$ cat config.mk
export PLATFORM = asap7
export DESIGN_NAME = dmem_arbiter
export DESIGN_NICKNAME = d
export VERILOG_FILES = /design/src/rtl/dmem_arbiter.sv
export SDC_FILE = /design/constraint.sdc
export NUM_CORES = 1
export LEC_CHECK = 0
export BUFFER_PORTS_ARGS = -buffer_cell BUFx4_ASAP7_75t_R
export CAP_MARGIN = 30
export CORE_MARGIN = 1
export CORE_UTILIZATION = 52
export CORNER = BC
export DETAILED_ROUTE_END_ITERATION = 8
export PLACE_DENSITY = 0.81
export SYNTH_ARGS = -nofsm -noshare
export SYNTH_HDL_FRONTEND = slang
export SYNTH_SLANG_ARGS = --single-unit
$ cat constraint.sdc
# times in ps, capacitances in fF
create_clock -name clk -period 270 [get_ports clk]
set_clock_uncertainty 10 [all_clocks]
set_input_delay 54 -clock clk [delete_from_list [all_inputs] [get_ports clk]]
set_output_delay 54 -clock clk [all_outputs]
set_load 0.5 [all_outputs]
$ cat src/rtl/dmem_arbiter.sv
// Two-port arbiter in front of a single-port word memory (combinational read, synchronous write).
// Each access goes through ACCESS, and sub-word stores take an extra MERGE cycle for read-modify-write.
module dmem_arbiter #(
    parameter int unsigned ADDR_WORDS = 1024,
    parameter bit          RR_ENABLE  = 1'b1
) (
    input  logic        clk,
    input  logic        rst,
    input  logic [1:0]  req_valid,
    output logic [1:0]  req_ready,
    input  logic [1:0]  req_write,
    input  logic [31:0] req_addr0,
    input  logic [31:0] req_addr1,
    input  logic [31:0] req_wdata0,
    input  logic [31:0] req_wdata1,
    input  logic [3:0]  req_wstrb0,
    input  logic [3:0]  req_wstrb1,
    output logic [1:0]  resp_valid,
    output logic [31:0] resp_rdata,
    output logic        resp_err,
    output logic [31:0] mem_address,
    output logic        mem_read,
    output logic        mem_write,
    output logic [31:0] mem_write_data,
    input  logic [31:0] mem_read_data
);

    typedef enum logic [1:0] {IDLE, ACCESS, MERGE, RESP} state_t;

    state_t      state, state_nxt;
    logic        last_grant, grant, sel, handshake;
    logic        err;
    logic        lat_write;
    logic [31:0] lat_addr, lat_wdata;
    logic [3:0]  lat_wstrb;
    logic [31:0] rdata_q, merge_q;
    logic        out_of_range, full_store, null_store;
    logic        unused_addr_bits;

    function automatic logic [31:0] merge_word(input logic [31:0] wdata,
                                               input logic [31:0] old,
                                               input logic [3:0]  wstrb);
        logic [31:0] w;
        w = old;
        for (int i = 0; i < 4; i++) begin
            if (wstrb[i]) w[8*i +: 8] = wdata[8*i +: 8];
        end
        return w;
    endfunction

    // Byte offset is ignored: accesses are always whole-word aligned.
    assign unused_addr_bits = ^lat_addr[1:0];
    assign out_of_range     = {2'b00, lat_addr[31:2]} >= ADDR_WORDS;
    assign full_store       = lat_wstrb == 4'b1111;
    assign null_store       = lat_wstrb == 4'b0000;

    always_comb begin
        sel = 1'b0;
        case (req_valid)
            2'b10:   sel = 1'b1;
            2'b11:   sel = RR_ENABLE ? ~last_grant : 1'b0;
            default: sel = 1'b0;
        endcase
    end

    assign handshake = (state == IDLE) && !rst && req_valid[sel];

    // Outputs are suppressed while rst is high so an interrupted MERGE never writes.
    always_comb begin
        state_nxt      = state;
        req_ready      = 2'b00;
        resp_valid     = 2'b00;
        resp_rdata     = 32'h0;
        resp_err       = 1'b0;
        mem_address    = 32'h0;
        mem_read       = 1'b0;
        mem_write      = 1'b0;
        mem_write_data = 32'h0;
        if (!rst) begin
            case (state)
                IDLE: begin
                    req_ready[sel] = req_valid[sel];
                    if (handshake) state_nxt = ACCESS;
                end
                ACCESS: begin
                    mem_address = {lat_addr[31:2], 2'b00};
                    state_nxt   = RESP;
                    if (!out_of_range) begin
                        if (!lat_write) begin
                            mem_read = 1'b1;
                        end else if (full_store) begin
                            mem_write      = 1'b1;
                            mem_write_data = lat_wdata;
                        end else if (!null_store) begin
                            mem_read  = 1'b1;
                            state_nxt = MERGE;
                        end
                    end
                end
                MERGE: begin
                    mem_address    = {lat_addr[31:2], 2'b00};
                    mem_write      = 1'b1;
                    mem_write_data = merge_q;
                    state_nxt      = RESP;
                end
                RESP: begin
                    resp_valid[grant] = 1'b1;
                    resp_err          = err;
                    resp_rdata        = rdata_q;
                    state_nxt         = IDLE;
                end
                default: state_nxt = IDLE;
            endcase
        end
    end

    always_ff @(posedge clk) begin
        if (rst) begin
            state      <= IDLE;
            last_grant <= 1'b1;
            grant      <= 1'b0;
            err        <= 1'b0;
        end else begin
            state <= state_nxt;
            if (handshake) begin
                last_grant <= sel;
                grant      <= sel;
            end
            if (state == ACCESS) err <= out_of_range;
        end
    end

    // Request capture and access results; data path carries no reset.
    always_ff @(posedge clk) begin
        if (handshake) begin
            lat_write <= req_write[sel];
            lat_addr  <= sel ? req_addr1  : req_addr0;
            lat_wdata <= sel ? req_wdata1 : req_wdata0;
            lat_wstrb <= sel ? req_wstrb1 : req_wstrb0;
        end
        if (state == ACCESS) begin
            rdata_q <= (!out_of_range && !lat_write) ? mem_read_data : 32'h0;
            merge_q <= merge_word(lat_wdata, mem_read_data, lat_wstrb);
        end
    end

endmodule
==> flow_summary.ini, run 1 <==
[status]
status = complete, but fails checks
violations = negative setup slack

[synthesis]
yosysWarningCount = 1
ys_ff_latch = 136
synth_commonest_cells = 136 x DFFHQNx1, 106 x NAND2x1, 101 x AO21x1, 99 x OA211x2, 81 x BUFx2
synth_top_area_share_pct = 38.0
yosysMostFrequentCell = DFFHQNx1
synth-compound-area-share_pct = 35.0
synthesis.area_sq_um = 104
synth_fa_ha_area_share_pct = 0
synth.avg_cell_area_sq_um = 0.125
synthSimpleGateAreaFrac_pct = 17.0
synth_top_area_cell = DFFHQNx1
synth_xor_area_share_pct = 0
synth_comb_area_leader = compound AO/OA/AOI/OAI gates
postSynthCellCount = 837
ys_seq_area_share_pct = 38.0
ys_types = 25
synth-main-ff-cell = DFFHQNx1
yosys-top-cells-area = DFFHQNx1 38%, OA211x2 11%, NAND2x1 8.9%, AO21x1 8.5%, OA21x2 6.7%
async_reset_ff_share_pct = 0

[place]
pre_cts_ws_ps = 5.40
io_buffers = 270
globalplace.congestion = 0.573
place_hpwl_um = 1930

[floorplanning]
num_rows = 52
ioPinCount = 277
chipHeight_um = 16.2
dieArea_sq_um = 261
die_width_um = 16.2
core_area_sq_um = 198
initial_core_util_pct = 52.7

[clock_network]
cts_sinks = 136
cts_tree = done
cts.path.max_buffers = 2
root_buffer = BUFx4
numCtsBuffers = 17
clk_pin_slew_ps = 13
h-tree-depth = 4
clk_latency_ps = 62

[layout]
utilization_pct = 77.4
layout-drive-gt1-share_pct = 55.4
area_growth_syn_to_layout_pct = 46.9
fin_nets = 1301
diodes = 0

[power_and_ir_drop]
ir_drop_uv = 9060
p_per_area_mw_per_mm2 = 29600
leakagePower_nw = 110

[timing]
finalHoldViolCount = 0
layout_setup_ws_ps = -57.8
max_freq_ghz = 3.05
setup_viol = 89
maxSlewHeadroom_pct = 54.1
tightestPinTransition_ps = 147
min_period_over_period_pct = 121
timing.hold.ws_ps = 2.36
finalWorstPathRequiredPeriod_ps = 328
rsz0062_at_grt = yes
drv_slew = 0
finalSetupTns_ps = -2651

[global_routing]
first_global_vias = 8435
track_usage_pct = 12.9
grt_pass1_wl_um = 4340
grt_max_degree = 70
gr-total-overflow = 0

[worst_setup_path]
reg2regPathDepth = 6
crit_path_start_kind = register
crit_path_top_delay_cell = OR5x2
crit_cells = 7
path_delay_family = simple AND/OR/NAND/NOR gates
end_kind = output port
cp_cell_sequence = OR4x1 > OR4x1 > OR5x2 > BUFx6f > BUFx12f > OAI22x1 > BUFx4f
slowest_delay_ps = 39
cp.arrival_ps = 264
crit_buf_inv = 3
critical_path_class = register to output port
cp.required_ps = 206
crit_fanout = 6
crit_top_cell = OR4x1

[min_path]
hold_path_class = input port to register
whs_path_depth = 2

[drt]
drtAntennaViolNets = 0
wl_um = 2850
drt_iter0_drc = 207
avgViaCountPerCell = 7.39
drcViolationCount = 0
first_pass_iters = 4
wl_per_cell_um = 2.29
vias = 9192

[job]
maxCapViolCount = 0
-- cell usage in the layout, fill, tap and decap left out, types with 12 or more instances in the layout --
master      n
AO21x1    100
AO32x1     32
BUFx10     16
BUFx12f    12
BUFx3      43
BUFx4     173
BUFx4f     37
BUFx6f     85
DFFHQNx1  136
INVx1      73
NAND2x1   104
NOR2x2     64
OA211x2    99
OA21x2     68
OAI22x1    34
-- worst paths after layout --
path	startpoint	slack [ps]	end
worst max register to register	state[0]$_SDFFE_PP0P_	49	lat_addr[19]$_DFFE_PP_
worst min register to register	err$_SDFFE_PP0P_	36	err$_SDFFE_PP0P_
worst max-delay path	lat_wstrb[1]$_DFFE_PP_	-58	mem_write_data[23]
worst min-delay path	mem_read_data[2]	2	rdata_q[2]$_SDFFCE_PN0P_
-- cells by family after synthesis --
logic type             Yosys count
AND/OR/NAND/NOR                200
AO/OA/AOI/OAI                  338
flip-flops                     136
buffers and inverters          162
other                            1
-- sequential cells by signal (all words and copies together), names as in the netlist --
register    cells
rdata_q        32
err             1
lat_write       1
lat_wdata      32
lat_wstrb       4
lat_addr       30
merge_q        32
grant           1
last_grant      1
state           2
-- cell type report --
cell class	instances	area, sq um
Fill cell	891	44.7
Tap cell	104	3.03
Multi-Input combinational cell	538	58.3
Clock inverter	6	0.802
Tie cell	2	0.0875
Sequential cell	136	39.7
Clock buffer	26	6.34
Inverter	76	3.38
Timing Repair Buffer	356	41.6
-- what timing repair did --
item	4_1_cts	5_1_grt
setup buffers	24	9
gates cloned	10	0
hold buffers	1	9
endpoints found under the hold margin	1	9
resized for setup	245	49
pin swaps	9	9
endpoints found under the setup margin	96	98
-- metal layers --
metal | global-route usage [%] | wire length, um
M6 | 0 | 0
M4 | 7.16 | 420
M3 | 23.4 | 1280
M5 | 4.93 | 157
M2 | 28.4 | 997
M7 | 0 | 0
-- stage by stage --
step                      cell area (sq um)  cells  power, mW
after floorplan                         104    838       2.85
after global placement                  132   1166       3.21
after detailed placement                132   1166       3.23
after CTS                               151   1233       4.49
after global routing                    153   1244       4.66
final                                   153   1244       4.54
-- report_power, final --
part	total [mW]	internal [mW]	switching [mW]
registers	1.62	1.32	0.298
clock network	1.03	0.687	0.346
logic	1.89	1.02	0.862
-- worst reg2reg max path: stages, from the launching register on --
cell and delay (ps):
DFFHQNx1 42, BUFx3 22, NAND2x1 14, OR3x4 56
BUFx6f 36, NAND2x1 17, OA21x2 17
Note: power is estimated with default switching activity, not from simulation.
==> run 2: changes to the inputs <==
--- a/config.mk
+++ b/config.mk
@@ -8,10 +8,10 @@
 export BUFFER_PORTS_ARGS = -buffer_cell BUFx4_ASAP7_75t_R
 export CAP_MARGIN = 30
 export CORE_MARGIN = 1
-export CORE_UTILIZATION = 52
+export CORE_UTILIZATION = 56
 export CORNER = BC
 export DETAILED_ROUTE_END_ITERATION = 8
-export PLACE_DENSITY = 0.81
+export PLACE_DENSITY = 0.86
 export SYNTH_ARGS = -nofsm -noshare
 export SYNTH_HDL_FRONTEND = slang
 export SYNTH_SLANG_ARGS = --single-unit
==> constraint.sdc (replaced) <==
# times in ps, capacitances in fF
create_clock -name clk -period 410 [get_ports clk]
set_clock_uncertainty 10 [all_clocks]
set_input_delay 82 -clock clk [delete_from_list [all_inputs] [get_ports clk]]
set_output_delay 82 -clock clk [all_outputs]
set_load 0.5 [all_outputs]
==> flow_summary.ini, run 2 (same netlist as run 1, synthesis figures left out) <==
[clock_network]
cts_tree = done
cts.path.max_buffers = 2
root_buffer = BUFx4
clk_pin_slew_ps = 12
cts.repair.resized = 0
cts_sinks = 136
numCtsBuffers = 17
clk_latency_ps = 61
h-tree-depth = 4
cts_hold_buf = 0
cts_setup_buffers = 0

[place]
pre_cts_ws_ps = 81.8
globalplace.congestion = 0.566
io_buffers = 270
place_hpwl_um = 1840
placedInstanceArea_sq_um = 129

[global_routing]
gr-total-overflow = 0
track_usage_pct = 12.6
first_global_vias = 7937
grt_max_degree = 71
grt_pass1_wl_um = 3970

[power_and_ir_drop]
p_int_mw = 1.79
p_comb_share_pct = 36.1
swShare_pct = 33.1
p_per_area_mw_per_mm2 = 19700
netSwitchingPower_mw = 0.888
leakagePower_nw = 86.2
clkPwrFrac_pct = 23.0
power_mw = 2.68
power.sequential.fraction_pct = 40.9
ir_drop_uv = 6700

[timing]
layout_setup_ws_ps = 13.0
min_period_over_period_pct = 96.8
finalWorstPathRequiredPeriod_ps = 397
max_freq_ghz = 2.52
rsz0062_at_grt = no
setup_viol = 0
maxSlewHeadroom_pct = 42.4
finalSetupTns_ps = 0
timing.hold.ws_ps = 30.1
finalHoldViolCount = 0
drv_slew = 0
tightestPinTransition_ps = 184

[worst_setup_path]
cp.arrival_ps = 305
crit_fanout = 32
r2r_slack_ps = 133
cp.required_ps = 318
crit_start = lat_wstrb[1]$_DFFE_PP_
critical_path_class = register to output port
cp-endpoint = mem_write_data[30]
reg2reg_to = rdata_q[28]$_SDFFCE_PN0P_
crit_path_start_kind = register
r2r-start = state[0]$_SDFFE_PP0P_
end_kind = output port
reg2regPathDepth = 4

[job]
maxCapViolCount = 0

[drt]
wl_m2_um = 923
avgViaCountPerCell = 7.44
drt_iter0_drc = 219
drcViolationCount = 0
m3_length_um = 1100
drtAntennaViolNets = 0
wl_um = 2570
wl_m4_um = 387
vias = 8695
first_pass_iters = 4
highest_layer = M5
wl_per_cell_um = 2.20

[floorplanning]
core_area_sq_um = 184
die_width_um = 15.6
num_rows = 50
initial_core_util_pct = 56.8
chipHeight_um = 15.6
ioPinCount = 277
dieArea_sq_um = 245

[layout]
stdcell_area_sq_um = 136
fin_nets = 1229
layout-drive-gt1-share_pct = 45.6
area_growth_syn_to_layout_pct = 30.2
mostFrequentLayoutCells = 271 x BUFx4, 136 x DFFHQNx1, 106 x NAND2x1
diodes = 0
largest_registers = lat_wdata: 32 flops, merge_q: 32 flops, rdata_q: 32 flops
final_common_cell = BUFx4
nFillCells = 997

[min_path]
hold_path_class = input port to register

[status]
status = finished, final reports clean
==> run 2: critical path, cell delays in order, from the launching register on <==
cell,delay (ps)
DFFHQNx1,47
OR4x1,33
OR4x1,30
OR5x1,34
BUFx3,43
OAI22x1,23
BUFx4,25
==> run 2: worst min-delay path by stage <==
stage	from	end	slack, ps	depth (start not counted)
global placement	err$_SDFFE_PP0P_	err$_SDFFE_PP0P_	32	1
finish	rst	state[0]$_SDFFE_PP0P_	30	2
global route	rst	state[0]$_SDFFE_PP0P_	28	2
CTS	rst	state[0]$_SDFFE_PP0P_	28	2
detailed placement	err$_SDFFE_PP0P_	err$_SDFFE_PP0P_	32	1
floorplan	err$_SDFFE_PP0P_	err$_SDFFE_PP0P_	31	1
==> run 2: cell type report <==
class	count	area (sq um)	share of cell area (%)
multi-input combinational	538	54.4	40.0
sequential	136	39.7	29.2
timing repair buffer	284	29.0	21.3
clock buffer	24	5.45	4.02
inverter	76	3.34	2.46
tap	100	2.92	2.15
clock inverter	8	0.991	0.730
tie	2	0.0875	0.0644
==> run 2: routing by layer <==
metal | vias up | global-route usage, %
M1 | 3373 | -
M2 | 4464 | 28.6
M3 | 693 | 22.2
M4 | 165 | 6.54
M5 | 0 | 5.04
M6 | 0 | 0
M7 | - | 0
==> run 2: power by group through the flow <==
stage / Combinational [mW] / Sequential (mW) / Clock [mW]
5_1_grt: 1.01 / 1.11 / 0.636
3_5_place_dp: 0.963 / 1.11 / 0
3_3_place_gp: 0.954 / 1.11 / 0
2_1_floorplan: 0.799 / 1.08 / 0
6_report: 0.968 / 1.10 / 0.617
4_1_cts: 0.967 / 1.09 / 0.620
==> run 2: per-stage QoR <==
step	std cells	util, %
finish	1168	73.9
global route	1168	73.9
CTS	1168	73.9
detailed placement	1136	70.4
global placement	1136	70.4
floorplan	838	-
==> run 3: changes to the inputs <==
--- a/config.mk
+++ b/config.mk
@@ -11,6 +11,7 @@
 export CORE_UTILIZATION = 56
 export CORNER = BC
 export DETAILED_ROUTE_END_ITERATION = 8
+export MAX_ROUTING_LAYER = M5
 export PLACE_DENSITY = 0.86
 export SYNTH_ARGS = -nofsm -noshare
 export SYNTH_HDL_FRONTEND = slang
==> constraint.sdc (replaced) <==
# times in ps, capacitances in fF
create_clock -name clk -period 410 [get_ports clk]
set_clock_uncertainty 10 [all_clocks]
set_input_delay 61.5 -clock clk [delete_from_list [all_inputs] [get_ports clk]]
set_output_delay 61.5 -clock clk [all_outputs]
set_load 0.5 [all_outputs]
==> flow_summary.ini, run 3 (same netlist as run 1, synthesis figures left out) <==
[global_routing]
gr-total-overflow = 0
grt_pass1_wl_um = 3970
grt_max_degree = 71
first_global_vias = 7911
track_usage_pct = 16.4

[worst_setup_path]
crit_start = lat_wstrb[1]$_DFFE_PP_
path_delay_family = simple AND/OR/NAND/NOR gates
crit_buf_inv = 2
slowest_delay_ps = 47
crit_path_top_delay_cell = DFFHQNx1
cp_cell_sequence = OR4x1 > OR4x1 > OR5x1 > BUFx3 > OAI22x1 > BUFx4
crit_fanout = 32
crit_path_start_kind = register
cp.arrival_ps = 303
cp.required_ps = 339
r2r-start = state[0]$_SDFFE_PP0P_
critical_path_class = register to output port
crit_top_cell = OR4x1
end_kind = output port

[timing]
finalWorstPathRequiredPeriod_ps = 374
rsz0062_at_grt = no
finalHoldViolCount = 0
tightestPinTransition_ps = 165
layout_setup_ws_ps = 35.6
drv_slew = 0
min_period_over_period_pct = 91.3
maxSlewHeadroom_pct = 48.4
finalSetupTns_ps = 0
max_freq_ghz = 2.67
setup_viol = 0

[layout]
diodes = 0
final_common_cell = BUFx4
layout-drive-gt1-share_pct = 45.5
area_growth_syn_to_layout_pct = 30.3
fin_nets = 1227
mostFrequentLayoutCells = 271 x BUFx4, 136 x DFFHQNx1, 106 x NAND2x1
utilization_pct = 73.9
largest_registers = lat_wdata: 32 flops, merge_q: 32 flops, rdata_q: 32 flops

[clock_network]
clk_latency_ps = 62
root_buffer = BUFx4
clk_pin_slew_ps = 12
cts.path.max_buffers = 2
cts.repair.resized = 0
cts_tree = done
h-tree-depth = 4
numCtsBuffers = 17
cts_hold_buf = 0
cts_sinks = 136
cts_setup_buffers = 0

[floorplanning]
ioPinCount = 277
die_width_um = 15.6
initial_core_util_pct = 56.8
dieArea_sq_um = 245
chipHeight_um = 15.6
num_rows = 50
core_area_sq_um = 184

[job]
maxCapViolCount = 0

[drt]
vias = 8707
wl_um = 2600
drtAntennaViolNets = 0
drcViolationCount = 0
wl_per_cell_um = 2.23
drt_iter0_drc = 272
avgViaCountPerCell = 7.47
first_pass_iters = 4

[place]
io_buffers = 270
globalplace.congestion = 0.602
place_hpwl_um = 1840
pre_cts_ws_ps = 103

[min_path]
hold_path_class = input port to register
hold_start = rst

[power_and_ir_drop]
ir_drop_uv = 6900
leakagePower_nw = 86.2
p_per_area_mw_per_mm2 = 19900

[status]
status = finished, final reports clean
==> run 3: cell types whose count changed in the layout (fill, tap and decap cells not counted) <==
cell	previous run	this run
BUFx4f	0	1
BUFx3	11	9
INVx6	1	3
BUFx24	3	4
BUFx12	3	2
INVx5	4	1
==> run 3: final timing paths <==
path | end | slack, ps | cells past startpoint
setup / recovery | mem_write_data[25] | 36 | 6
hold / removal | state[0]$_SDFFE_PP0P_ | 10 | 2
setup reg to reg | rdata_q[23]$_SDFFCE_PN0P_ | 122 | 4
hold reg to reg | err$_SDFFE_PP0P_ | 33 | 1
==> run 3: power breakdown <==
group | switching [mW] | internal [mW] | leakage, nW
logic | 0.441 | 0.528 | 59.3
clock network | 0.225 | 0.414 | 6.19
registers | 0.225 | 0.872 | 20.8
total | 0.891 | 1.81 | 86.2
==> run 3: final cells by class <==
class                      instances  area, sq um
timing repair buffer             282         28.8
clock buffer                      25         5.77
multi-input combinational        538         54.4
fill                             947         47.9
sequential                       136         39.7
inverter                          76         3.34
tap                              100         2.92
tie                                2       0.0875
clock inverter                     7        0.919
==> run 3: per-stage QoR <==
step | hold slack, ps | power [mW] | area, sq um | std cells
detailed placement | 32.0 | 2.07 | 129 | 1134
finish | 10.2 | 2.70 | 136 | 1166
global placement | 31.8 | 2.06 | 129 | 1134
CTS | 8.02 | 2.71 | 136 | 1166
floorplan | 30.6 | 1.88 | 104 | 838
global route | 7.57 | 2.78 | 136 | 1166
==> run 3: metal layers <==
metal  track usage, %  wire length (um)
M4               5.81               358
M7                  -                 0
M2               29.4               969
M3               22.1              1120
M5               4.97               149
M6                  -                 0
